<file path="config.mk">
export PLATFORM = asap7
export DESIGN_NAME = clk_div_multi
export DESIGN_NICKNAME = d
export VERILOG_FILES = /design/src/rtl/clk_div_pkg.sv /design/src/rtl/clk_div_chan.sv /design/src/rtl/clk_div_multi.sv
export SDC_FILE = /design/constraint.sdc
export NUM_CORES = 1
export LEC_CHECK = 0
export BUFFER_PORTS_ARGS = -buffer_cell BUFx2_ASAP7_75t_R
export CAP_MARGIN = 25
export CORE_ASPECT_RATIO = 0.75
export CORE_MARGIN = 1
export CORE_UTILIZATION = 46
export CORNER = BC
export CTS_CLUSTER_DIAMETER = 30
export DETAILED_ROUTE_END_ITERATION = 6
export GPL_ROUTABILITY_DRIVEN = 0
export HOLD_SLACK_MARGIN = 12.0
export PLACE_DENSITY = 0.62
export RECOVER_POWER = 25
export SETUP_SLACK_MARGIN = 5.0
export SLEW_MARGIN = 40
export SYNTH_ARGS = -nofsm -noshare
export SYNTH_HDL_FRONTEND = slang
export SYNTH_SLANG_ARGS = --single-unit
</file>
<file path="constraint.sdc">
# times in ps, capacitances in fF
create_clock -name clk -period 370 [get_ports clk]
set_input_delay 0 -clock clk [delete_from_list [all_inputs] [get_ports clk]]
set_output_delay 0 -clock clk [all_outputs]
set_load 1 [all_outputs]
</file>
<file path="src/rtl/clk_div_pkg.sv">
// rtl/clk_div_pkg.sv - shared constants, mode decode and helpers for the multi-channel clock divider
package clk_div_pkg;

  localparam int DIV_W_DEF  = 8;
  localparam int DIV_STOP   = 0;
  localparam int DIV_BYPASS = 1;

  typedef enum logic [1:0] {
    MODE_STOP,
    MODE_BYPASS,
    MODE_DIV
  } div_mode_e;

  function automatic logic [31:0] half(input logic [31:0] n);
    return n >> 1;
  endfunction

  function automatic div_mode_e mode_of(input logic [31:0] n);
    if (n == DIV_STOP) return MODE_STOP;
    if (n == DIV_BYPASS) return MODE_BYPASS;
    return MODE_DIV;
  endfunction

endpackage

</file>
<file path="src/rtl/clk_div_chan.sv">
// rtl/clk_div_chan.sv - one divider channel: counter, shadowed divisor, pos/neg phase registers, bypass gate
module clk_div_chan
  import clk_div_pkg::*;
#(
  parameter int DIV_W = DIV_W_DEF
) (
  input  logic             clk,
  input  logic             reset,
  input  logic             enable_i,
  input  logic [DIV_W-1:0] div_n_i,
  input  logic             load_i,
  input  logic             sync_i,
  output logic             clk_out_o,
  output logic             tick_o,
  output logic             running_o,
  output logic             pending_o
);

  localparam logic [DIV_W-1:0] ONE = 1;

  logic [DIV_W-1:0] count_q, count_d;
  logic [DIV_W-1:0] active_q, active_d;
  logic [DIV_W-1:0] shadow_q, shadow_d;
  logic             pending_q, pending_d;
  logic             running_q, running_d;
  logic             pos_q, pos_d;
  logic             neg_q, gate_q;
  logic             wrap, sync_go, boundary, apply;

  // Every cycle is a period boundary while stopped or bypassed, so pending divisors land at once.
  always_comb begin
    sync_go   = sync_i && running_q && enable_i;
    wrap      = (count_q == active_q - ONE);
    boundary  = !running_q || (mode_of(32'(active_q)) != MODE_DIV) || wrap || sync_go;
    apply     = pending_q && boundary;
    active_d  = apply ? shadow_q : active_q;
    shadow_d  = load_i ? div_n_i : shadow_q;
    pending_d = load_i || (pending_q && !apply);
    if (boundary) begin
      count_d   = '0;
      running_d = enable_i && (mode_of(32'(active_d)) != MODE_STOP);
    end else begin
      count_d   = count_q + ONE;
      running_d = 1'b1;
    end
    pos_d = running_d && (mode_of(32'(active_d)) == MODE_DIV)
            && (32'(count_d) < half(32'(active_d)));
  end

  always_ff @(posedge clk or posedge reset) begin
    if (reset) begin
      count_q   <= '0;
      active_q  <= '0;
      shadow_q  <= '0;
      pending_q <= 1'b0;
      running_q <= 1'b0;
      pos_q     <= 1'b0;
    end else begin
      count_q   <= count_d;
      active_q  <= active_d;
      shadow_q  <= shadow_d;
      pending_q <= pending_d;
      running_q <= running_d;
      pos_q     <= pos_d;
    end
  end

  // Gate changes only while clk is low, so the bypassed clock never produces a runt.
  always_ff @(negedge clk or posedge reset) begin
    if (reset) begin
      neg_q  <= 1'b0;
      gate_q <= 1'b0;
    end else begin
      neg_q  <= pos_q;
      gate_q <= running_q && (mode_of(32'(active_q)) == MODE_BYPASS);
    end
  end

  assign clk_out_o = (clk & gate_q) | pos_q | (active_q[0] & neg_q);
  assign tick_o    = running_q && (count_q == '0);
  assign running_o = running_q;
  assign pending_o = pending_q;

endmodule

</file>
<file path="src/rtl/clk_div_multi.sv">
// rtl/clk_div_multi.sv - multi-channel programmable clock divider; slices buses into per-channel dividers
module clk_div_multi
  import clk_div_pkg::*;
#(
  parameter int NUM_CH = 2,
  parameter int DIV_W  = DIV_W_DEF
) (
  input  logic                    clk,
  input  logic                    reset,
  input  logic [NUM_CH-1:0]       enable,
  input  logic [NUM_CH*DIV_W-1:0] div_n,
  input  logic [NUM_CH-1:0]       load,
  input  logic                    sync,
  output logic [NUM_CH-1:0]       clk_out,
  output logic [NUM_CH-1:0]       tick,
  output logic [NUM_CH-1:0]       running,
  output logic [NUM_CH-1:0]       pending
);

  for (genvar c = 0; c < NUM_CH; c++) begin : g_ch
    clk_div_chan #(
      .DIV_W(DIV_W)
    ) u_chan (
      .clk      (clk),
      .reset    (reset),
      .enable_i (enable[c]),
      .div_n_i  (div_n[c*DIV_W +: DIV_W]),
      .load_i   (load[c]),
      .sync_i   (sync),
      .clk_out_o(clk_out[c]),
      .tick_o   (tick[c]),
      .running_o(running[c]),
      .pending_o(pending[c])
    );
  end

endmodule
</file>
==> summary.txt, run 1 <==
Status
  – Status: complete, no violations

Worst setup path
  – CP max FO: 22
  – CP bufs+invs: 1
  – Crit-path slowest cell: DFFASRHQNx1
  – CP endpoint kind: flip-flop
  – Crit-path leading delay family: compound AO/OA/AOI/OAI gates
  – Crit start category: flip-flop
  – Critical Path AT: 373 ps
  – Crit path kind: reg -> reg
  – CP cell instances: AND3x1, XNOR2x2, OR4x1, AO21x2, OA21x2, OA21x2, AO21x1, AND3x2, NAND3x1, AO21x1, BUFx2
  – WP data required: 403 ps
  – Slowest stage delay, CP: 67 ps

Drt
  – Residual DRC: 0
  – Drt pass-1 iters: 4
  – Wire per inst: 1.76 µm
  – ANT nets after route: 0
  – Via/cell ratio: 6.52
  – Via count: 3,898
  – Starting DRT DRC Count: 86
  – Drt total wl: 1.05 mm

Cells and area
  – # fillers: 556
  – Nets: 550
  – Most common cell after layout, fill and taps aside: BUFx2
  – Diodes inserted: 0
  – Area Growth Syn to Fin: 27.0%
  – Most frequent cells in the layout: 129 x BUFx2, 58 x DFFASRHQNx1, 58 x TIEHIx1
  – Share of layout cells above drive strength 1: 0.444
  – Post-Layout Cell Count: 598

Timing
  – TNS Setup: 0 ps
  – RSZ-0062 raised after global routing: false
  – FMAX: 2940 MHz
  – Final hold slack: 13.8 ps
  – Setup violators final: 0
  – Final count of pins violating max slew: 0
  – Tmin final: 340 ps
  – Final Hold Vio Count: 0
  – Final Cycle Share: 0.919
  – Slew headroom: 0.725
  – Clk_skew: 8.13 ps
  – Worst-margin pin slew: 88.1 ps

Clock tree
  – Clock Latency Late Sink: 51 ps
  – H-Tree Depth: 3
  – TritonCTS Buffers: 9
  – CTS tree: done
  – Root buf cell: BUFx4
  – CTS max path bufs: 2
  – Clock transition at path regs: 16 ps
  – CTS-repair resized insts: 0

Global routing
  – Largest net degree at the start of global routing: 28
  – First-pass GRT wire length: 1.75 mm
  – Vias in the first global route: 3,646
  – Total track usage: 0.0884
  – GRT M4 Usage: 0.0356
  – Total grt overflow: 0
  – Global routing usage on M3: 0.155
  – Gr busiest metal: M2
  – GR Util M2: 0.231

Floorplanning
  – I/O pin cnt: 31
  – Die W: 14.1 µm
  – Die ar.: 157 µm²
  – # rows: 33
  – Die height: 11.1 µm
  – Area of the core: 108 µm²
  – Starting Density: 0.473

Worst hold path
  – Type of the worst min-delay path: in -> reg

Power and ir drop
  – Seq pwr share: 0.378
  – P_int: 0.465 mW
  – Clock share of power: 0.296
  – Sw power: 0.261 mW
  – Switching Share: 0.360
  – Peak supply drop: 2480 µV
  – Pwr/cell area: 11,200 nW/µm²
  – Combinational Power Share: 0.326
  – Leakage power: 32.9 nW

Flow run
  – Max Cap Viol: 0

Synthesis
  – #FFs+latches synth: 58
  – Register area share after synthesis: 0.432
  – Post-Syn Instances: 348
  – Mapped Avg Cell Area: 0.146 µm²
  – Yosys warns: 1
  – Yosys cell types: 44
  – Top cells by area, synth: DFFASRHQNx1 43%, OA21x2 5.6%, NAND2x1 4.6%, INVx1 3.6%, XNOR2x2 3.1%
  – Yosys top cell area share: 0.432
  – Synth area leader: DFFASRHQNx1
  – Mapped Area: 50.9 µm²

Placement
  – Placed cell count: 481
  – # port buffers: 30
  – Detail Placement HPWL: 730 µm
[synthesized netlist by cell type]
| library cell | instances |
|---|---|
| AND2x2 | 13 |
| AND2x4 | 1 |
| AND3x1 | 16 |
| AND3x2 | 1 |
| AND4x1 | 9 |
| AND4x2 | 4 |
| AND5x1 | 2 |
| AND5x2 | 1 |
| AO211x2 | 1 |
| AO21x1 | 17 |
| AO21x2 | 4 |
| AO221x1 | 2 |
| AO22x1 | 3 |
| AO32x1 | 1 |
| AOI211x1 | 7 |
| AOI21x1 | 5 |
| AOI22x1 | 1 |
| BUFx2 | 17 |
| BUFx4f | 2 |
| BUFx6f | 5 |
| DFFASRHQNx1 | 58 |
| INVx1 | 42 |
| INVx2 | 1 |
| MAJx2 | 2 |
| NAND2x1 | 27 |
| NAND3x1 | 2 |
| NOR2x1 | 9 |
| NOR2x2 | 1 |
| NOR3x1 | 1 |
| OA211x2 | 1 |
| OA21x2 | 28 |
| OA222x2 | 1 |
| OA22x2 | 2 |
| OA31x2 | 2 |
| OAI21x1 | 8 |
| OAI22x1 | 1 |
| OR2x2 | 7 |
| OR3x1 | 11 |
| OR4x1 | 5 |
| OR5x1 | 2 |
| TIEHIx1 | 1 |
| XNOR2x1 | 4 |
| XNOR2x2 | 10 |
| XOR2x2 | 10 |
[final timing paths]
check                           cells past startpoint                       start                    endpoint  slack, ps
worst min register to register                      1  g_ch[0].u_chan.shadow_q[1]  g_ch[0].u_chan.active_q[1]         43
worst max-delay path                               11  g_ch[1].u_chan.active_q[1]    g_ch[1].u_chan.running_o         30
worst min-delay path                                6                    div_n[2]  g_ch[0].u_chan.shadow_q[2]         14
worst max register to register                     11  g_ch[1].u_chan.active_q[1]    g_ch[1].u_chan.running_o         30
max in group asynchronous                           5                       reset        g_ch[0].u_chan.neg_q        177
min in group asynchronous                           6                       reset    g_ch[0].u_chan.running_o         25
[worst min-delay path, stage by stage]
cell	delay [ps]
BUFx2	10
BUFx2	12
BUFx2	12
BUFx2	12
OA21x2	15
BUFx2	12
[flip-flops by register name, indices dropped and copies added (netlist names)]
name and flops:
g_ch.u_chan.count_q 16, g_ch.u_chan.active_q 16, g_ch.u_chan.neg_q 2, g_ch.u_chan.gate_q 2, g_ch.u_chan.pos_q 2, g_ch.u_chan.shadow_q 16
g_ch.u_chan.running_o 2, g_ch.u_chan.pending_o 2
[logic make-up after synthesis]
| group | after synthesis | synth area share |
|---|---|---|
| AO/OA/AOI/OAI | 84 | 0.193 |
| XOR/XNOR | 24 | 0.0767 |
| adder cells (fa/ha/maj) | 2 | 0.00515 |
| buffers and inverters | 67 | 0.0804 |
| flip-flops | 58 | 0.432 |
| other | 1 | 0.000859 |
| AND/OR/NAND/NOR | 112 | 0.212 |
[metal layers]
metal / part of all wire / wire length, µm
M2: 0.45 / 474
M3: 0.44 / 462
M4: 0.095 / 100
M5: 0.013 / 14
M6: 0 / 0
M7: 0 / 0
[cell type report]
class / count / area [µm²] / area share
Timing Repair Buffer: 128 / 9.36 / 0.145
Sequential cell: 58 / 22.0 / 0.340
Clock buffer: 14 / 1.60 / 0.0248
Clock inverter: 10 / 0.598 / 0.00924
Tap cell: 66 / 1.92 / 0.0298
Tie cell: 58 / 2.54 / 0.0392
Inverter: 42 / 1.85 / 0.0286
Multi-Input combinational cell: 222 / 24.8 / 0.384
[metrics by stage]
step                instance area [µm²]  setup slack, ps  power (mW)  utilization
global placement                   55.7             38.5       0.494        0.517
detailed placement                 55.7             35.2       0.497        0.517
finish                             64.7             30.1       0.726        0.600
global route                       64.7             23.0       0.752        0.600
CTS                                64.7             35.5       0.727        0.600
floorplan                          53.4             37.7       0.477            -
[power groups by stage]
stage,registers [mW],clock network (mW),logic [mW]
2_1_floorplan,0.260,0.00821,0.209
3_3_place_gp,0.278,0.00822,0.208
4_1_cts,0.274,0.218,0.235
5_1_grt,0.277,0.227,0.248
6_report,0.274,0.215,0.237
3_5_place_dp,0.279,0.00822,0.210
[repair_timing]
action / in CTS / in global routing
setup buffers: 0 / 0
endpoints found under the hold margin: 76 / 0
hold buffers: 96 / 0
No activity file was read; power rests on OpenSTA's default activity.
==> run 2, diff against run 1 <==
--- a/config.mk
+++ b/config.mk
@@ -16,7 +16,7 @@
 export GPL_ROUTABILITY_DRIVEN = 0
 export HOLD_SLACK_MARGIN = 12.0
 export PLACE_DENSITY = 0.62
-export RECOVER_POWER = 25
+export RECOVER_POWER = 100
 export SETUP_SLACK_MARGIN = 5.0
 export SLEW_MARGIN = 40
 export SYNTH_ARGS = -nofsm -noshare
==> summary.txt, run 2 (same netlist as run 1, synthesis figures left out) <==
Timing
  – TNS Setup: 0 ps (unchanged)
  – Clk_skew: 8.12 ps (-0.00842 ps)
  – Final Cycle Share: 0.948 (+0.0298)
  – Worst-margin pin slew: 89.8 ps (+1.75 ps)
  – Slew headroom: 0.719 (-0.00548)
  – Final count of pins violating max slew: 0 (unchanged)
  – Tmin final: 351 ps (+11.0 ps)
  – FMAX: 2850 MHz (-3.1%)
  – RSZ-0062 raised after global routing: false
  – Final Hold Vio Count: 0 (unchanged)
  – Setup violators final: 0 (unchanged)

Worst setup path
  – CP cell instances: AND5x1, OR2x2, AO32x1, OA31x2, NOR2x1, AND2x2, AO21x1, AND5x1, NAND2x1, AO21x1, BUFx2
  – Crit path kind: reg -> reg
  – Crit start category: flip-flop
  – Crit-path slowest cell: DFFASRHQNx1
  – CP bufs+invs: 1 (unchanged)
  – Critical Path AT: 383 ps (+10 ps)
  – WP data required: 402 ps (about the same)
  – R2R Setup Slk: 19 ps (-11 ps)
  – Slowest stage delay, CP: 65 ps (-2 ps)
  – Crit-path leading delay family: simple AND/OR/NAND/NOR gates
  – CP endpoint kind: flip-flop
  – CP max FO: 16 (-27%)

Drt
  – Drt pass-1 iters: 4 (unchanged)
  – Via/cell ratio: 6.52 (about the same)
  – Starting DRT DRC Count: 84 (-2.3%)
  – Wire per inst: 1.75 µm (-0.38%)
  – Via count: 3,900 (+0.051%)
  – Residual DRC: 0 (unchanged)
  – Drt total wl: 1.05 mm (-0.38%)
  – ANT nets after route: 0 (unchanged)

Clock tree
  – Clock transition at path regs: 17 ps (about the same)
  – CTS max path bufs: 2 (unchanged)
  – H-Tree Depth: 3 (unchanged)
  – TritonCTS Buffers: 9 (unchanged)
  – CTS tree: done
  – Clock Latency Late Sink: 51 ps (about the same)
  – Root buf cell: BUFx4

Floorplanning
  – Die ar.: 157 µm² (unchanged)
  – Die W: 14.1 µm (unchanged)
  – I/O pin cnt: 31 (unchanged)
  – Starting Density: 0.473 (unchanged)
  – Area of the core: 108 µm² (unchanged)
  – Die height: 11.1 µm (unchanged)
  – # rows: 33 (unchanged)

Power and ir drop
  – Peak supply drop: 2480 µV (-0.14%)
  – Pwr/cell area: 11,200 nW/µm² (about the same)
  – Leakage power: 32.6 nW (-0.86%)

Worst hold path
  – Type of the worst min-delay path: in -> reg

Cells and area
  – Reg area: 22.0 µm² (unchanged)
  – Regs by FF count: g_ch.u_chan.active_q: 16 flops, g_ch.u_chan.count_q: 16 flops, g_ch.u_chan.shadow_q: 16 flops
  – Share of layout cells above drive strength 1: 0.430 (-0.0132)
  – Post-Route Utilization: 0.597 (-0.00338)
  – Area Growth Syn to Fin: 26.3%
  – Most common cell after layout, fill and taps aside: BUFx2
  – Diodes inserted: 0 (unchanged)
  – # fillers: 561 (+0.90%)
  – Nets: 550 (unchanged)
  – Multi-input combinational cell area: 24.5 µm² (-1.4%)
  – Most frequent cells in the layout: 129 x BUFx2, 58 x DFFASRHQNx1, 58 x TIEHIx1

Global routing
  – Largest net degree at the start of global routing: 28 (unchanged)
  – First-pass GRT wire length: 1.75 mm (unchanged)
  – Total grt overflow: 0 (unchanged)
  – Total track usage: 0.0884 (unchanged)
  – Vias in the first global route: 3,646 (unchanged)

Placement
  – # port buffers: 30 (unchanged)
  – Detail Placement HPWL: 730 µm (unchanged)

Flow run
  – Max Cap Viol: 0 (unchanged)

Status
  – Status: complete, no violations
[run 2: metrics by stage]
stage               setup WS (ps)  hold slack, ps  cells  total power, mW  cell area (µm²)
finish                       19.1            13.7    598            0.722             64.3
CTS                          35.5            12.2    598            0.727             64.7
detailed placement           35.2            13.1    481            0.497             55.7
global placement             38.5            12.8    481            0.494             55.7
global route                 12.2            12.1    598            0.749             64.3
floorplan                    37.7            1.31    405            0.477             53.4
[run 2: final timing paths]
path | start | endpoint | cells after the start
worst max-delay path | g_ch[0].u_chan.active_q[1] | g_ch[0].u_chan.running_o | 11
worst min-delay path | div_n[2] | g_ch[0].u_chan.shadow_q[2] | 6
worst max register to register | g_ch[0].u_chan.active_q[1] | g_ch[0].u_chan.running_o | 11
worst min register to register | g_ch[0].u_chan.shadow_q[1] | g_ch[0].u_chan.active_q[1] | 1
max in group asynchronous | reset | g_ch[0].u_chan.neg_q | 5
min in group asynchronous | reset | g_ch[0].u_chan.running_o | 6
[run 2: tightest hold or removal path: cells and delay by family]
family                 cells  cell delay, ps
buffers and inverters      5              58
AO/OA/AOI/OAI              1              15
[run 2: cell type report]
cell class	count	share of cell area
clock buffer	14	0.0249
clock inverter	10	0.00930
inverter	42	0.0286
multi-input combinational	222	0.380
sequential	58	0.342
tap	66	0.0299
tie	58	0.0395
timing repair buffer	128	0.146
[run 2: routing by layer]
| metal | GRT usage | wire length, µm | vias to the layer above |
|---|---|---|---|
| M2 | 0.231 | 466 | 2181 |
| M3 | 0.155 | 456 | 227 |
| M1 | - | - | 1469 |
| M6 | 0 | 0 | 0 |
| M5 | 0.0158 | 15 | 0 |
| M4 | 0.0356 | 110 | 23 |
| M7 | 0 | 0 | - |
[run 2: power by group]
part	total, mW	internal [mW]	switching [mW]	leakage, nW
combinational	0.235	0.128	0.106	23.8
sequential	0.273	0.226	0.0469	6.79
clock	0.215	0.109	0.106	1.99
[run 2: timing repair]
action,4_1_cts,5_1_grt
endpoints found under the hold margin,76,0
hold buffers,96,0
setup buffers,0,0
resized for setup,0,0
==> run 3, diff against run 2 <==
--- a/config.mk
+++ b/config.mk
@@ -5,7 +5,7 @@
 export SDC_FILE = /design/constraint.sdc
 export NUM_CORES = 1
 export LEC_CHECK = 0
-export BUFFER_PORTS_ARGS = -buffer_cell BUFx2_ASAP7_75t_R
+export BUFFER_PORTS_ARGS = -buffer_cell BUFx3_ASAP7_75t_R
 export CAP_MARGIN = 25
 export CORE_ASPECT_RATIO = 0.75
 export CORE_MARGIN = 1
@@ -14,6 +14,7 @@
 export CTS_CLUSTER_DIAMETER = 30
 export DETAILED_ROUTE_END_ITERATION = 6
 export GPL_ROUTABILITY_DRIVEN = 0
+export GPL_TIMING_DRIVEN = 0
 export HOLD_SLACK_MARGIN = 12.0
 export PLACE_DENSITY = 0.62
 export RECOVER_POWER = 100
==> summary.txt, run 3 (same netlist as run 1, synthesis figures left out) <==
Floorplanning
  – # rows: 33 (unchanged)
  – Starting Density: 0.473 (unchanged)
  – Die W: 14.1 µm (unchanged)
  – Die height: 11.1 µm (unchanged)
  – Area of the core: 108 µm² (unchanged)
  – I/O pin cnt: 31 (unchanged)
  – Die ar.: 157 µm² (unchanged)

Drt
  – Wire per inst: 1.70 µm (-3.1%)
  – Starting DRT DRC Count: 107 (+27%)
  – Via/cell ratio: 6.13 (-5.9%)
  – ANT nets after route: 0 (unchanged)
  – Via count: 3,852 (-1.2%)
  – Residual DRC: 0 (unchanged)
  – Drt pass-1 iters: 4 (unchanged)
  – Drt total wl: 1.07 mm (+1.8%)

Clock tree
  – TritonCTS Buffers: 9 (unchanged)
  – Root buf cell: BUFx4
  – Hold buffers post-CTS: 104 (+8.3%)
  – Clock transition at path regs: 17 ps (about the same)
  – Clock Latency Late Sink: 51 ps (about the same)
  – CTS tree: done
  – CTS-repair resized insts: 0 (unchanged)
  – CTS max path bufs: 2 (unchanged)
  – Postcts setup bufs: 0 (unchanged)
  – H-Tree Depth: 3 (unchanged)

Worst setup path
  – CP cell instances: AND4x1, AND4x1, AND3x1
  – Cell mode on critical path: AND4x1
  – Crit start category: flip-flop
  – Slowest stage delay, CP: 62 ps (-3 ps)
  – CP endpoint kind: flip-flop
  – R2R cell count: 3 (-8)
  – Worst Setup SP: g_ch[0].u_chan.active_q[2]
  – RR Startpoint: g_ch[0].u_chan.active_q[2]
  – Crit-path slowest cell: DFFASRHQNx1
  – CP max FO: 7 (-9)
  – WP data required: 223 ps (-179 ps)
  – Critical Path AT: 196 ps (-187 ps)
  – Crit path kind: reg -> reg

Global routing
  – Largest net degree at the start of global routing: 24 (-14%)
  – Gr busiest metal: M2
  – Global routing usage on M3: 0.157 (+0.00218)
  – First-pass GRT wire length: 1.74 mm (-0.23%)
  – Total grt overflow: 0 (unchanged)
  – Vias in the first global route: 3,589 (-1.6%)
  – Total track usage: 0.0885 (+0.000153)
  – GR Util M2: 0.228 (-0.00266)
  – GRT M4 Usage: 0.0338 (-0.00179)

Worst hold path
  – Hold Path Depth: 6 (unchanged)
  – Hold Crit Start: load[0]
  – Type of the worst min-delay path: in -> reg

Cells and area
  – Most frequent cells in the layout: 140 x BUFx2, 58 x DFFASRHQNx1, 58 x TIEHIx1
  – Nets: 581 (+5.6%)
  – Area Growth Syn to Fin: 31.7%
  – Final instance area: 67.1 µm² (+4.3%)
  – # fillers: 556 (-0.89%)
  – Share of layout cells above drive strength 1: 0.464 (+0.0340)
  – Regs by FF count: g_ch.u_chan.active_q: 16 flops, g_ch.u_chan.count_q: 16 flops, g_ch.u_chan.shadow_q: 16 flops
  – Diodes inserted: 0 (unchanged)
  – Most common cell after layout, fill and taps aside: BUFx2
  – Post-Layout Cell Count: 628 (+5.0%)

Timing
  – Final Cycle Share: 0.927 (-0.0213)
  – Final count of pins violating max slew: 0 (unchanged)
  – TNS Setup: 0 ps (unchanged)
  – Tmin final: 343 ps (-7.88 ps)
  – Slew headroom: 0.759 (+0.0393)
  – RSZ-0062 raised after global routing: false
  – Setup violators final: 0 (unchanged)
  – Clk_skew: 7.83 ps (-0.287 ps)
  – Final Hold Vio Count: 0 (unchanged)
  – FMAX: 2940 MHz (+3.3%)
  – Worst-margin pin slew: 77.3 ps (-12.6 ps)

Placement
  – Detail Placement HPWL: 716 µm (-2.0%)
  – Placed cell count: 503 (+4.6%)
  – DP Area: 58.6 µm² (+5.2%)
  – # port buffers: 30 (unchanged)

Power and ir drop
  – Leakage power: 34.8 nW (+6.7%)
  – Pwr/cell area: 11,000 nW/µm² (-2.1%)
  – Peak supply drop: 2260 µV (-9.0%)

Status
  – Status: complete, no violations

Flow run
  – Max Cap Viol: 0 (unchanged)
[run 3: cell type report]
class                   count  area (µm²)  share of cell area
well taps                  66        1.92              0.0287
clock buffers              15        1.72              0.0256
inverters                  42        1.85              0.0276
plain buffers              24        1.87              0.0278
tie cells                  58        2.54              0.0378
clock inverters             8       0.437             0.00652
flip-flops and latches     58        22.0               0.328
multi-input cells         222        24.6               0.367
repair buffers            135        10.1               0.151
[run 3: path summary, 6_finish.rpt]
| check | to | slack, ps |
|---|---|---|
| worst min-delay path | g_ch[0].u_chan.pending_o | 15 |
| worst min register to register | g_ch[0].u_chan.active_q[3] | 46 |
| min in group asynchronous | g_ch[1].u_chan.shadow_q[6] | 19 |
| worst max-delay path | g_ch[0].u_chan.gate_q | 27 |
| max in group asynchronous | g_ch[0].u_chan.neg_q | 54 |
| worst max register to register | g_ch[0].u_chan.gate_q | 27 |
[run 3: per-layer routing]
| metal | up-vias | wire length, µm |
|---|---|---|
| M7 | - | 0 |
| M6 | 0 | 0 |
| M5 | 0 | 17 |
| M4 | 23 | 107 |
| M3 | 205 | 478 |
| M2 | 2095 | 463 |
| M1 | 1529 | - |
[run 3: per-stage QoR]
step | util | hold slack (ps) | setup slack [ps] | power [mW]
final | 0.622 | 15.4 | 27.0 | 0.738
after detailed placement | 0.543 | 9.48 | 27.5 | 0.518
after CTS | 0.632 | 13.2 | 30.1 | 0.746
after global placement | 0.538 | 13.1 | 28.0 | 0.514
after global routing | 0.622 | 14.8 | 20.9 | 0.764
after floorplan | - | 1.31 | 37.7 | 0.477
[run 3: worst max-delay path: cells and delay by family (launching register included)]
| family | cells | cell delay, ps |
|---|---|---|
| AND/OR/NAND/NOR | 3 | 86 |
| flip-flops | 1 | 62 |
[run 3: power by group]
group | internal, mW | total [mW] | switching (mW)
logic | 0.141 | 0.265 | 0.124
registers | 0.226 | 0.260 | 0.0334
clock network | 0.112 | 0.213 | 0.101
total | 0.480 | 0.738 | 0.258
